## src/rtl/spi_flash_pkg.sv

```systemverilog
// Opcode constants and FSM state encoding for the SPI flash responder and controller.
package spi_flash_pkg;

    localparam logic [7:0] READ      = 8'h03;
    localparam logic [7:0] FAST_READ = 8'h0B;
    localparam logic [7:0] RDID      = 8'h9F;
    localparam logic [7:0] RDSR      = 8'h05;

    typedef enum logic [2:0] {
        ST_IDLE,
        ST_CMD,
        ST_ADDR,
        ST_DUMMY,
        ST_DATA,
        ST_ID,
        ST_STAT,
        ST_IGNORE
    } flash_state_t;

    // Byte idx of the JEDEC ID, most significant first; 0xFF once past the end.
    function automatic logic [7:0] id_byte(input logic [23:0] id, input logic [1:0] idx);
        case (idx)
            2'd0:    id_byte = id[23:16];
            2'd1:    id_byte = id[15:8];
            2'd2:    id_byte = id[7:0];
            default: id_byte = 8'hFF;
        endcase
    endfunction

endpackage

```

## src/rtl/spi_input_sync.sv

```systemverilog
// Synchronizes SCK, CS and MOSI into the clk domain and produces single-clk edge pulses.
module spi_input_sync #(
    parameter int SYNC_STAGES = 2
) (
    input  logic clk,
    input  logic reset,
    input  logic sck,
    input  logic cs_n,
    input  logic mosi,
    output logic sck_rise,
    output logic sck_fall,
    output logic cs_fall,
    output logic cs_rise,
    output logic cs_s,
    output logic mosi_s
);

    logic [SYNC_STAGES-1:0] sck_pipe;
    logic [SYNC_STAGES-1:0] cs_pipe;
    logic [SYNC_STAGES-1:0] mosi_pipe;
    logic                   sck_s;
    logic                   sck_q;
    logic                   cs_q;

    // CS resets to its idle-high level so leaving reset never looks like a CS fall.
    always_ff @(posedge clk or posedge reset) begin
        if (reset) begin
            sck_pipe  <= '0;
            cs_pipe   <= '1;
            mosi_pipe <= '0;
            sck_q     <= 1'b0;
            cs_q      <= 1'b1;
        end else begin
            sck_pipe  <= {sck_pipe[SYNC_STAGES-2:0], sck};
            cs_pipe   <= {cs_pipe[SYNC_STAGES-2:0], cs_n};
            mosi_pipe <= {mosi_pipe[SYNC_STAGES-2:0], mosi};
            sck_q     <= sck_s;
            cs_q      <= cs_s;
        end
    end

    assign sck_s    = sck_pipe[SYNC_STAGES-1];
    assign cs_s     = cs_pipe[SYNC_STAGES-1];
    assign mosi_s   = mosi_pipe[SYNC_STAGES-1];
    assign sck_rise = sck_s & ~sck_q;
    assign sck_fall = ~sck_s & sck_q;
    assign cs_fall  = ~cs_s & cs_q;
    assign cs_rise  = cs_s & ~cs_q;

endmodule

```

## src/rtl/spi_flash_responder.sv

```systemverilog
// SPI mode-0 read-only flash emulator answering READ, FAST_READ, RDID and RDSR from a byte memory.
module spi_flash_responder
    import spi_flash_pkg::*;
#(
    parameter int          ADDR_BITS   = 12,
    parameter logic [23:0] JEDEC_ID    = 24'hEF4016,
    parameter int          SYNC_STAGES = 2
) (
    input  logic                 clk,
    input  logic                 reset,
    input  logic                 i_spi_clk,
    input  logic                 i_spi_cs,
    input  logic                 i_spi_mosi,
    output logic                 o_spi_miso,
    output logic                 o_miso_oe,
    output logic [ADDR_BITS-1:0] o_mem_addr,
    output logic                 o_mem_rd,
    input  logic [7:0]           i_mem_data,
    output logic                 o_busy
);

    logic         sck_rise, sck_fall, cs_fall, cs_rise, cs_s, mosi_s;
    flash_state_t state, state_next;
    logic [2:0]   bit_cnt;
    logic [1:0]   byte_cnt;
    logic [7:0]   rx_sr;
    logic [7:0]   tx_sr;
    logic [23:0]  addr_sr;
    logic         is_fast;
    logic         load_pending;
    logic [7:0]   opcode_next;
    logic [23:0]  addr_next;
    logic         byte_done;
    logic         unused_bits;

    spi_input_sync #(
        .SYNC_STAGES(SYNC_STAGES)
    ) u_sync (
        .clk      (clk),
        .reset    (reset),
        .sck      (i_spi_clk),
        .cs_n     (i_spi_cs),
        .mosi     (i_spi_mosi),
        .sck_rise (sck_rise),
        .sck_fall (sck_fall),
        .cs_fall  (cs_fall),
        .cs_rise  (cs_rise),
        .cs_s     (cs_s),
        .mosi_s   (mosi_s)
    );

    // Decode sees the byte including the bit arriving on this very rise.
    assign opcode_next = {rx_sr[6:0], mosi_s};
    assign addr_next   = {addr_sr[22:0], mosi_s};
    assign byte_done   = (bit_cnt == 3'd7);
    assign o_busy      = ~cs_s;
    assign unused_bits = ^{rx_sr[7], addr_sr[23], addr_next[23:ADDR_BITS]};

    always_ff @(posedge clk or posedge reset) begin
        if (reset) state <= ST_IDLE;
        else       state <= state_next;
    end

    // CS rise outranks every SCK edge; a CS fall outside IDLE restarts the frame.
    always_comb begin
        state_next = state;
        if (cs_rise) begin
            state_next = ST_IDLE;
        end else if (cs_fall) begin
            state_next = ST_CMD;
        end else begin
            case (state)
                ST_CMD: begin
                    if (sck_rise && byte_done) begin
                        case (opcode_next)
                            READ, FAST_READ: state_next = ST_ADDR;
                            RDID:            state_next = ST_ID;
                            RDSR:            state_next = ST_STAT;
                            default:         state_next = ST_IGNORE;
                        endcase
                    end
                end
                ST_ADDR: begin
                    if (sck_rise && byte_done && byte_cnt == 2'd2)
                        state_next = is_fast ? ST_DUMMY : ST_DATA;
                end
                ST_DUMMY: begin
                    if (sck_rise && byte_done) state_next = ST_DATA;
                end
                default: ;
            endcase
        end
    end

    always_comb begin
        o_miso_oe = 1'b0;
        case (state)
            ST_DUMMY, ST_DATA, ST_ID, ST_STAT: o_miso_oe = 1'b1;
            default: ;
        endcase
    end

    // Every read strobe is followed two clks later by a load of the TX register,
    // which lands well before the next SCK fall given the minimum SCK period.
    always_ff @(posedge clk or posedge reset) begin
        if (reset) begin
            bit_cnt      <= '0;
            byte_cnt     <= '0;
            rx_sr        <= '0;
            tx_sr        <= '0;
            addr_sr      <= '0;
            is_fast      <= 1'b0;
            load_pending <= 1'b0;
            o_spi_miso   <= 1'b0;
            o_mem_rd     <= 1'b0;
            o_mem_addr   <= '0;
        end else begin
            o_mem_rd     <= 1'b0;
            load_pending <= o_mem_rd;
            if (cs_rise || cs_fall) begin
                bit_cnt      <= '0;
                byte_cnt     <= '0;
                o_spi_miso   <= 1'b0;
                load_pending <= 1'b0;
            end else begin
                if (load_pending) tx_sr <= i_mem_data;
                case (state)
                    ST_CMD: begin
                        if (sck_rise) begin
                            rx_sr   <= opcode_next;
                            bit_cnt <= bit_cnt + 3'd1;
                            if (byte_done) begin
                                is_fast  <= (opcode_next == FAST_READ);
                                byte_cnt <= '0;
                                tx_sr    <= (opcode_next == RDID) ? JEDEC_ID[23:16] : 8'h00;
                            end
                        end
                    end
                    ST_ADDR: begin
                        if (sck_rise) begin
                            addr_sr <= addr_next;
                            bit_cnt <= bit_cnt + 3'd1;
                            if (byte_done) begin
                                if (byte_cnt == 2'd2) begin
                                    byte_cnt   <= '0;
                                    o_mem_addr <= addr_next[ADDR_BITS-1:0];
                                    o_mem_rd   <= 1'b1;
                                end else begin
                                    byte_cnt <= byte_cnt + 2'd1;
                                end
                            end
                        end
                    end
                    ST_DUMMY: begin
                        if (sck_rise) bit_cnt <= bit_cnt + 3'd1;
                        if (sck_fall) o_spi_miso <= 1'b0;
                    end
                    ST_DATA: begin
                        if (sck_fall) begin
                            o_spi_miso <= tx_sr[7];
                            tx_sr      <= {tx_sr[6:0], 1'b0};
                            bit_cnt    <= bit_cnt + 3'd1;
                            if (byte_done) begin
                                o_mem_addr <= o_mem_addr + ADDR_BITS'(1);
                                o_mem_rd   <= 1'b1;
                            end
                        end
                    end
                    ST_ID: begin
                        if (sck_fall) begin
                            o_spi_miso <= tx_sr[7];
                            bit_cnt    <= bit_cnt + 3'd1;
                            if (byte_done) begin
                                tx_sr <= id_byte(JEDEC_ID, (byte_cnt == 2'd3) ? 2'd3 : byte_cnt + 2'd1);
                                if (byte_cnt != 2'd3) byte_cnt <= byte_cnt + 2'd1;
                            end else begin
                                tx_sr <= {tx_sr[6:0], 1'b0};
                            end
                        end
                    end
                    ST_STAT: begin
                        if (sck_fall) o_spi_miso <= 1'b0;
                    end
                    default: ;
                endcase
            end
        end
    end

endmodule

```

## config.mk

```make
export PLATFORM = asap7
export DESIGN_NAME = spi_flash_responder
export DESIGN_NICKNAME = d
export VERILOG_FILES = /design/src/rtl/spi_flash_pkg.sv /design/src/rtl/spi_input_sync.sv /design/src/rtl/spi_flash_responder.sv
export SDC_FILE = /design/constraint.sdc
export NUM_CORES = 1
export LEC_CHECK = 0
export ABC_CLOCK_PERIOD_IN_PS = 520
export CAP_MARGIN = 20
export CORE_MARGIN = 0.5
export CORE_UTILIZATION = 55
export CORNER = TC
export CTS_BUF_LIST = BUFx4_ASAP7_75t_R
export CTS_CLUSTER_SIZE = 24
export DETAILED_ROUTE_END_ITERATION = 6
export DONT_BUFFER_PORTS = 1
export PLACE_DENSITY = 0.84
export SLEW_MARGIN = 0
export SYNTH_ARGS = -nofsm -noshare
export SYNTH_HDL_FRONTEND = slang
export SYNTH_SLANG_ARGS = --single-unit
export TNS_END_PERCENT = 10
```

## constraint.sdc

```tcl
# times in ps, capacitances in fF
create_clock -name clk -period 520 [get_ports clk]
set_input_delay 130 -clock clk [delete_from_list [all_inputs] [get_ports clk]]
set_output_delay 130 -clock clk [all_outputs]
set_load 5 [all_outputs]
```

==> results of run 1 <==
==> layout by cell type (no fill, tap or decap), types with 2 or more instances in the layout <==
cell,instances
AND2x2,14
OR4x2,2
AO22x1,3
AOI211x1,8
AO32x1,4
OA31x2,3
OR5x1,3
NAND2x1,23
AND4x1,4
AOI21x1,13
OA211x2,9
TIEHIx1,58
OR3x1,22
OAI22x1,7
AND3x1,23
XOR2x2,2
OA21x2,28
DFFASRHQNx1,58
XNOR2x2,4
AOI22x1,9
NOR2x1,7
AO21x1,11
INVx4,4
OA22x2,3
OR2x2,3
INVx2,6
BUFx4,10
OR4x1,10
AND5x1,3
OAI21x1,5
INVx1,32
==> cells by family after synthesis <==
logic type,count (synthesis),synth area share
simple gates,118,0.217
other cells,1,0.000853
fa+ha+maj,1,0.00256
buf+inv,58,0.0722
xor+xnor,6,0.0188
flops,58,0.429
compound gates,107,0.260
==> flip-flops by register name, summed over array words and instances (netlist names) <==
register / cells
o_mem_addr: 12
addr_sr: 11
tx_sr: 8
rx_sr: 7
bit_cnt: 3
state: 3
byte_cnt: 2
u_sync.cs_pipe: 2
u_sync.mosi_pipe: 2
u_sync.sck_pipe: 2
is_fast: 1
load_pending: 1
o_mem_rd: 1
o_spi_miso: 1
u_sync.cs_q: 1
u_sync.sck_q: 1
==> power by group <==
part / switching, mW / internal, mW
clock: 0.0496 / 0.0380
combinational: 0.0214 / 0.0135
sequential: 0.0106 / 0.0998
total: 0.0816 / 0.151
==> worst paths after layout <==
check,startpoint,end,slack [ps],cells after the start
max,state[2],o_mem_addr[0],129,5
min,u_sync.cs_pipe[0],u_sync.cs_pipe[1],45,1
max reg2reg,state[2],o_mem_addr[0],129,5
min reg2reg,u_sync.cs_pipe[0],u_sync.cs_pipe[1],45,1
max in group asynchronous,reset,tx_sr[7],350,2
min in group asynchronous,reset,rx_sr[5],65,1
==> through the flow <==
stage / utilization / std cells / cell area [um^2] / total power [mW]
global route: 0.610 / 472 / 55.4 / 0.242
floorplan: - / 406 / 53.8 / 0.145
finish: 0.610 / 472 / 55.4 / 0.233
global placement: 0.595 / 456 / 54.0 / 0.147
CTS: 0.610 / 472 / 55.4 / 0.234
detailed placement: 0.595 / 456 / 54.0 / 0.148
==> layer usage <==
metal,GRT usage,vias up
M7,0,-
M6,0,0
M5,0.0225,0
M4,0.0311,29
M3,0.193,249
M2,0.270,1958
M1,-,1294
==> critical path: cells and delay by family, from the launching register on <==
kind,cells,cell delay (ps)
flops,1,108
simple gates,2,135
compound gates,2,103
buf+inv,1,36
==> cell type report <==
cell class                 instances  area share
multi-input combinational        232       0.461
sequential                        58       0.397
tie                               58      0.0458
tap                               70      0.0368
inverter                          37      0.0324
clock buffer                      10      0.0184
clock inverter                     6     0.00736
timing repair buffer               1     0.00158
==> out/metrics.yaml, run 1 <==
cap_violations: 0
fill_cells: 468
max_stage_delay_ps: 108
first_global_vias: 3075
cts_num_sinks: 58
drc_errors: 0
via_per_inst: 7.48
cp-end-kind: "flip-flop"
grt_max_degree: 40
powerDensity_nw_per_um2: 4200
synthArstFlopShare: 1.00
postSynthCellCount: 349
whs_ps: 45.4
final_max_slew_viol_count: 0
synth.distinct_cells: 44
crit_fanout: 19
m2Wirelength_um: 335
status: "complete, no violations"
gp_congestion: 0.586
drtIter0Drc: 97
p_leak_nw: 40.1
dr_wl_m3_um: 452
worst_slack_ps: 129
cts_hold_buf: 0
ys_seq_elements: 58
die_height_um: 10.7
root_buffer: "BUFx4"
synth_area_um2: 51.3
crit_path_cell_trace: "INVx2 > AND3x1 > AOI22x1 > OR4x1 > OA211x2"
dr_total_vias: 3530
dp_hpwl_um: 660
startpoint_type: "flip-flop"
h-tree-depth: 3
num_io_pins: 29
fin_setup_tns_ps: 0
avgSynthCellArea_um2: 0.147
track_usage: 0.104
cts_resized: 0
synth_top_area_cell: "DFFASRHQNx1"
hold_violations: 0
yosysWarnings: 1
cts_setup_buffers: 0
synth_top_flop_cell: "DFFASRHQNx1"
dr.pass1.iters: 4
cp.required_ps: 576
num_rows: 35
routedWlPerCell_um: 1.94
synth_seq_area_share: 0.429
die_w_um: 10.7
n_antenna_cell: 0
cts_tree: "built"
synth_top_area_frac: 0.429
yosysMostFrequentCell: "DFFASRHQNx1"
core_area_um2: 90.8
multi_input_area_um2: 25.6
initial_core_util: 0.565
setup_violations: 0
relSlewSlack: 0.545
synth_top_cells_by_count: "DFFASRHQNx1, INVx1, OA21x2, AND3x1, NAND2x1"
max-vdd-ir-drop_v: 0.00154
layout.nets: 410
timing.fmax_mhz: 2560
seqCellArea_um2: 22.0
cts_buffers: 9
drive_gt1_frac: 0.241
dp_slack_ps: 138
cts.path.max_buffers: 2
worst_pin_slew_ps: 146
grt.overflow.total: 0
finalCritPeriodShare: 0.752
critical_path_class: "flip-flop to flip-flop"
rsz0062_at_grt: "false"
hold_path_class: "flip-flop to flip-flop"
grt_pass1_wl_um: 1500
clk_latency_ps: 62
synthToLayoutAreaGrowth_pct: 8.07
top_layer: "M5"
numPortBuffers: 0
cts.reportedPaths.clkPinSlew_ps: 20
skew_ps: 3.88
yosys-top-cells-area: "DFFASRHQNx1, OA21x2, AND3x1"
routed_wl_um: 918
arrival_ps: 447
slowest_stage: "DFFASRHQNx1"
layout_min_cycle_time_ps: 391
route.m4.wl_um: 109
ant_nets: 0
die-area_um2: 114
No activity file was read; power rests on OpenSTA's default activity.
==> run 2: changes to the inputs <==
--- a/config.mk
+++ b/config.mk
@@ -5,7 +5,7 @@
 export SDC_FILE = /design/constraint.sdc
 export NUM_CORES = 1
 export LEC_CHECK = 0
-export ABC_CLOCK_PERIOD_IN_PS = 520
+export ABC_CLOCK_PERIOD_IN_PS = 380
 export CAP_MARGIN = 20
 export CORE_MARGIN = 0.5
 export CORE_UTILIZATION = 55
==> constraint.sdc (replaced) <==
# times in ps, capacitances in fF
create_clock -name clk -period 380 [get_ports clk]
set_input_delay 95 -clock clk [delete_from_list [all_inputs] [get_ports clk]]
set_output_delay 95 -clock clk [all_outputs]
set_load 5 [all_outputs]
==> run 2 against run 1 <==
Effect of this change:
- count of clock-buffer cells in the layout shrank 1
- clock skew grew 0.66 ps
- worst setup slack lost 83 ps
- cell area grew 1.2%
- sequential cell count is the same
- via count grew 1.3%
- hold slack lost 29 ps
- critical path type is now flip-flop to primary output
- largest cell class unchanged
- highest routed layer is now M6
==> out/metrics.yaml, run 2 (synthesis gave the netlist of run 1 again) <==
status: "complete, no violations"  # unchanged
cp.required_ps: 285  # was 576 ps
relSlewSlack: 0.571  # was 0.545
cts_hold_buf: 0  # unchanged
cts_num_sinks: 58  # unchanged
cap_violations: 0  # unchanged
dr.pass1.iters: 4  # unchanged
top_regs: "o_mem_addr: 12 flops, addr_sr: 11 flops, tx_sr: 8 flops"  # unchanged
cts.path.max_buffers: 2  # unchanged
cp-end-kind: "primary output"  # was flip-flop
routed_wl_um: 930  # was 918 um
regMostFlops: "o_mem_addr"  # unchanged
ant_nets: 0  # unchanged
via_per_inst: 7.45  # was 7.48
drc_errors: 0  # unchanged
fin_setup_tns_ps: 0  # unchanged
drive_gt1_frac: 0.256  # was 0.241
grt_pass1_wl_um: 1530  # was 1500 um
dp_hpwl_um: 676  # was 660 um
worst_pin_slew_ps: 137  # was 146 ps
cts.reportedPaths.clkPinSlew_ps: 20  # about the same
finalCritPeriodShare: 0.879
max-vdd-ir-drop_v: 0.00178  # was 0.00154 V
dr_total_vias: 3577  # was 3530
final_util: 0.618  # was 0.610
h-tree-depth: 3  # unchanged
skew_ps: 4.54  # was 3.88 ps
initial_core_util: 0.565  # unchanged
p_leak_nw: 41.4  # was 40.1 nW
die_height_um: 10.7  # unchanged
clk_latency_ps: 62  # about the same
rsz0062_at_grt: "false"  # unchanged
track_usage: 0.107  # was 0.104
final_max_slew_viol_count: 0  # unchanged
startpoint_type: "flip-flop"  # unchanged
grt_max_degree: 33  # was 40
fill_cells: 473  # was 468
numPortBuffers: 0  # unchanged
layout_common_cells: "DFFASRHQNx1, TIEHIx1, INVx1, OA21x2"  # unchanged
critical_path_class: "flip-flop to primary output"  # was flip-flop to flip-flop
crit_fanout: 9  # was 19
cts_tree: "built"  # unchanged
timing.fmax_mhz: 3000
hold_violations: 0  # unchanged
synthToLayoutAreaGrowth_pct: 9.41  # was 8.07%
cts_setup_buffers: 0  # unchanged
layout_min_cycle_time_ps: 334
num_rows: 35  # unchanged
gp_congestion: 0.595  # was 0.586
first_global_vias: 3210  # was 3075
root_buffer: "BUFx4"  # unchanged
routedWlPerCell_um: 1.94  # about the same
grt.overflow.total: 0  # unchanged
hold_path_class: "primary input to flip-flop"  # was flip-flop to flip-flop
arrival_ps: 239  # was 447 ps
layout.nets: 418  # was 410
cts_resized: 0  # unchanged
core_area_um2: 90.8  # unchanged
powerDensity_nw_per_um2: 5640  # was 4200 nW/um^2
die-area_um2: 114  # unchanged
power_uw: 317  # was 233 uW
n_antenna_cell: 0  # unchanged
cts_buffers: 9  # unchanged
setup_violations: 0  # unchanged
drtIter0Drc: 122  # was 97
largest_reg_flops: 12  # unchanged
die_w_um: 10.7  # unchanged
num_io_pins: 29  # unchanged
run 2: metal layers:
| layer | part of all wire | wire [um] | vias to the layer above | global-route usage |
|---|---|---|---|---|
| M1 | - | - | 1310 | - |
| M2 | 0.36 | 336 | 1983 | 0.267 |
| M3 | 0.50 | 461 | 254 | 0.201 |
| M4 | 0.11 | 102 | 28 | 0.0224 |
| M5 | 0.029 | 27 | 2 | 0.0363 |
| M6 | 0.0022 | 2 | 0 | 0 |
| M7 | 0 | 0 | - | 0 |
run 2: layout make-up:
class                   count  area (um^2)  area share
repair buffers              9        0.846      0.0151
multi-input cells         232         25.6       0.455
clock inverters             7        0.437     0.00779
well taps                  70         2.04      0.0364
tie cells                  58         2.54      0.0452
flip-flops and latches     58         22.0       0.392
clock buffers               9        0.919      0.0164
inverters                  37         1.79      0.0320
run 2: final timing paths:
kind | startpoint | to | slack, ps | cells past startpoint
setup / recovery | state[1] | o_miso_oe | 46 | 3
hold / removal | i_spi_mosi | u_sync.mosi_pipe[0] | 17 | 0
setup reg to reg | byte_cnt[1] | o_mem_addr[0] | 68 | 6
hold reg to reg | u_sync.mosi_pipe[0] | u_sync.mosi_pipe[1] | 46 | 1
max in group asynchronous | reset | tx_sr[3] | 256 | 2
min in group asynchronous | reset | rx_sr[6] | 38 | 1
run 2: worst max-delay path: stages, from the launching register on:
cell and delay [ps]:
DFFASRHQNx1 76, BUFx3 38, NOR2x1 15, XNOR2x2 47
run 2: report_power, final:
group	leakage [nW]	internal, mW	total, mW	switching, mW
registers	9.27	0.137	0.150	0.0133
clock network	1.48	0.0477	0.116	0.0683
logic	30.6	0.0196	0.0508	0.0312
run 2: stage by stage:
step,std cells,hold WS [ps],area (um^2),worst slack (ps)
CTS,480,16.1,56.1,45.8
detailed placement,464,47.2,54.8,71.8
finish,480,16.8,56.1,46.1
global placement,464,47.0,54.8,79.4
floorplan,406,46.6,53.8,59.1
global route,480,13.4,56.1,41.1
==> run 3: changes to the inputs <==
==> constraint.sdc (replaced) <==
# times in ps, capacitances in fF
create_clock -name clk -period 380 [get_ports clk]
set_input_delay 95 -clock clk [delete_from_list [all_inputs] [get_ports clk]]
set_output_delay 95 -clock clk [all_outputs]
set_load 10 [all_outputs]
==> run 3 against run 2 <==
Effect of this change:
- worst setup slack lost 7.8 ps
- die area is the same
- largest cell class unchanged
- critical endpoint unchanged
- hold slack gained 0.28 ps
- critical path type unchanged
- core utilization shrank 0.096 points
- clock power grew 5%
- cell area shrank 0.16%
- non-clock buffer count shrank 2
- clock skew grew 0.17 ps
- total power grew 1.9%
==> out/metrics.yaml, run 3 (synthesis gave the netlist of run 1 again) <==
status: "complete, no violations"  # unchanged
route.m4.wl_um: 98  # was 102 um
worst_slack_ps: 38.4  # was 46.1 ps
die_w_um: 10.7  # unchanged
numPortBuffers: 0  # unchanged
arrival_ps: 247  # was 239 ps
drtIter0Drc: 77  # was 122
fin_setup_tns_ps: 0  # unchanged
largest_reg_flops: 12  # unchanged
cts_hold_buf: 0  # unchanged
routed_wl_um: 929  # was 930 um
dr.pass1.iters: 4  # unchanged
die-area_um2: 114  # unchanged
hold_path_class: "primary input to flip-flop"  # unchanged
num_io_pins: 29  # unchanged
h-tree-depth: 3  # unchanged
r2r_cells: 5  # was 6
ant_nets: 0  # unchanged
cts.reportedPaths.clkPinSlew_ps: 20  # about the same
hold_violations: 0  # unchanged
cts_resized: 0  # unchanged
r2r_end: "addr_sr[10]"  # was o_mem_addr[0]
cts_setup_buffers: 0  # unchanged
max-vdd-ir-drop_v: 0.00191  # was 0.00178 V
layout_min_cycle_time_ps: 342  # was 334 ps
cp.required_ps: 285  # about the same
cts_num_sinks: 58  # unchanged
cts_tree: "built"  # unchanged
initial_core_util: 0.565  # unchanged
worst_pin_slew_ps: 151  # was 137 ps
gp_congestion: 0.588  # was 0.595
routedWlPerCell_um: 1.94  # about the same
grt.overflow.total: 0  # unchanged
drc_errors: 0  # unchanged
r2r_slack_ps: 52  # was 68 ps
m2Wirelength_um: 332  # was 336 um
die_height_um: 10.7  # unchanged
root_buffer: "BUFx4"  # unchanged
core_area_um2: 90.8  # unchanged
dr_total_vias: 3574  # was 3577
rsz0062_at_grt: "false"  # unchanged
num_rows: 35  # unchanged
timing.fmax_mhz: 2930  # was 3000 MHz
top_regs: "o_mem_addr: 12 flops, addr_sr: 11 flops, tx_sr: 8 flops"  # unchanged
dr_wl_m3_um: 472  # was 461 um
crit_fanout: 9  # unchanged
n_antenna_cell: 0  # unchanged
critical_path_class: "flip-flop to primary output"  # unchanged
cts.path.max_buffers: 2  # unchanged
clk_latency_ps: 62  # about the same
grt_max_degree: 32  # was 33
via_per_inst: 7.48  # was 7.45
first_global_vias: 3233  # was 3210
layout.nets: 416  # was 418
setup_violations: 0  # unchanged
layout_common_cells: "DFFASRHQNx1, TIEHIx1, INVx1, OA21x2"  # unchanged
cts_buffers: 9  # unchanged
finalCritPeriodShare: 0.899  # was 0.879
startpoint_type: "flip-flop"  # unchanged
powerDensity_nw_per_um2: 5750  # was 5640 nW/um^2
dp_slack_ps: 55.8  # was 71.8 ps
r2r-start: "u_sync.sck_pipe[1]"  # was byte_cnt[1]
crit_end: "o_miso_oe"  # unchanged
track_usage: 0.107  # about the same
relSlewSlack: 0.529  # was 0.571
drive_gt1_frac: 0.252  # was 0.256
regMostFlops: "o_mem_addr"  # unchanged
final_max_slew_viol_count: 0  # unchanged
synthToLayoutAreaGrowth_pct: 9.24  # was 9.41%
power_uw: 322  # was 317 uW
grt_pass1_wl_um: 1530  # about the same
top_layer: "M5"  # was M6
p_leak_nw: 41.1  # was 41.4 nW
cap_violations: 0  # unchanged
skew_ps: 4.71  # was 4.54 ps
cp-end-kind: "primary output"  # unchanged
dp_hpwl_um: 671  # was 676 um
critPathLaunch: "state[1]"  # unchanged
-- run 3: changes by cell type in the layout (fill, tap and decap cells not counted) --
cell / delta
INVx4: +2
BUFx3: -2
INVx2: -2
BUFx4: +1
INVx3: -1
-- run 3: worst min path at each step --
stage               depth (start not counted)                   to  slack [ps]                start
global route                                0  u_sync.mosi_pipe[0]          13           i_spi_mosi
detailed placement                          1   u_sync.sck_pipe[1]          47   u_sync.sck_pipe[0]
finish                                      0  u_sync.mosi_pipe[0]          17           i_spi_mosi
global placement                            1  u_sync.mosi_pipe[1]          47  u_sync.mosi_pipe[0]
floorplan                                   1    u_sync.cs_pipe[1]          47    u_sync.cs_pipe[0]
CTS                                         0  u_sync.mosi_pipe[0]          15           i_spi_mosi
-- run 3: stage by stage --
stage	instances	hold WS, ps	utilization	instance area [um^2]
after floorplan	406	46.6	-	53.8
after global placement	462	46.8	0.601	54.6
after detailed placement	462	47.4	0.601	54.6
after CTS	478	15.5	0.617	56.0
after global routing	478	12.9	0.617	56.0
final	478	17.1	0.617	56.0
-- run 3: cell type report --
cell class	count	area, um^2
Inverter	37	1.79
Clock inverter	6	0.423
Clock buffer	10	1.02
Timing Repair Buffer	7	0.671
Fill cell	479	34.8
Tap cell	70	2.04
Sequential cell	58	22.0
Multi-Input combinational cell	232	25.6
Tie cell	58	2.54
-- run 3: layer usage --
layer | vias to the layer above | GRT usage
M6 | 0 | 0
M1 | 1306 | -
M4 | 29 | 0.0192
M3 | 262 | 0.217
M7 | - | 0
M5 | 0 | 0.0318
M2 | 1977 | 0.257
-- run 3: power by group --
group,switching (mW),total [mW],internal [mW]
registers,0.0135,0.150,0.136
logic,0.0313,0.0509,0.0196
clock network,0.0692,0.122,0.0524
total,0.114,0.322,0.208
-- run 3: worst max-delay path, cell delays in order (launching register included) --
cell and delay [ps]:
DFFASRHQNx1 76, BUFx3 37, NOR2x1 16, XNOR2x2 56
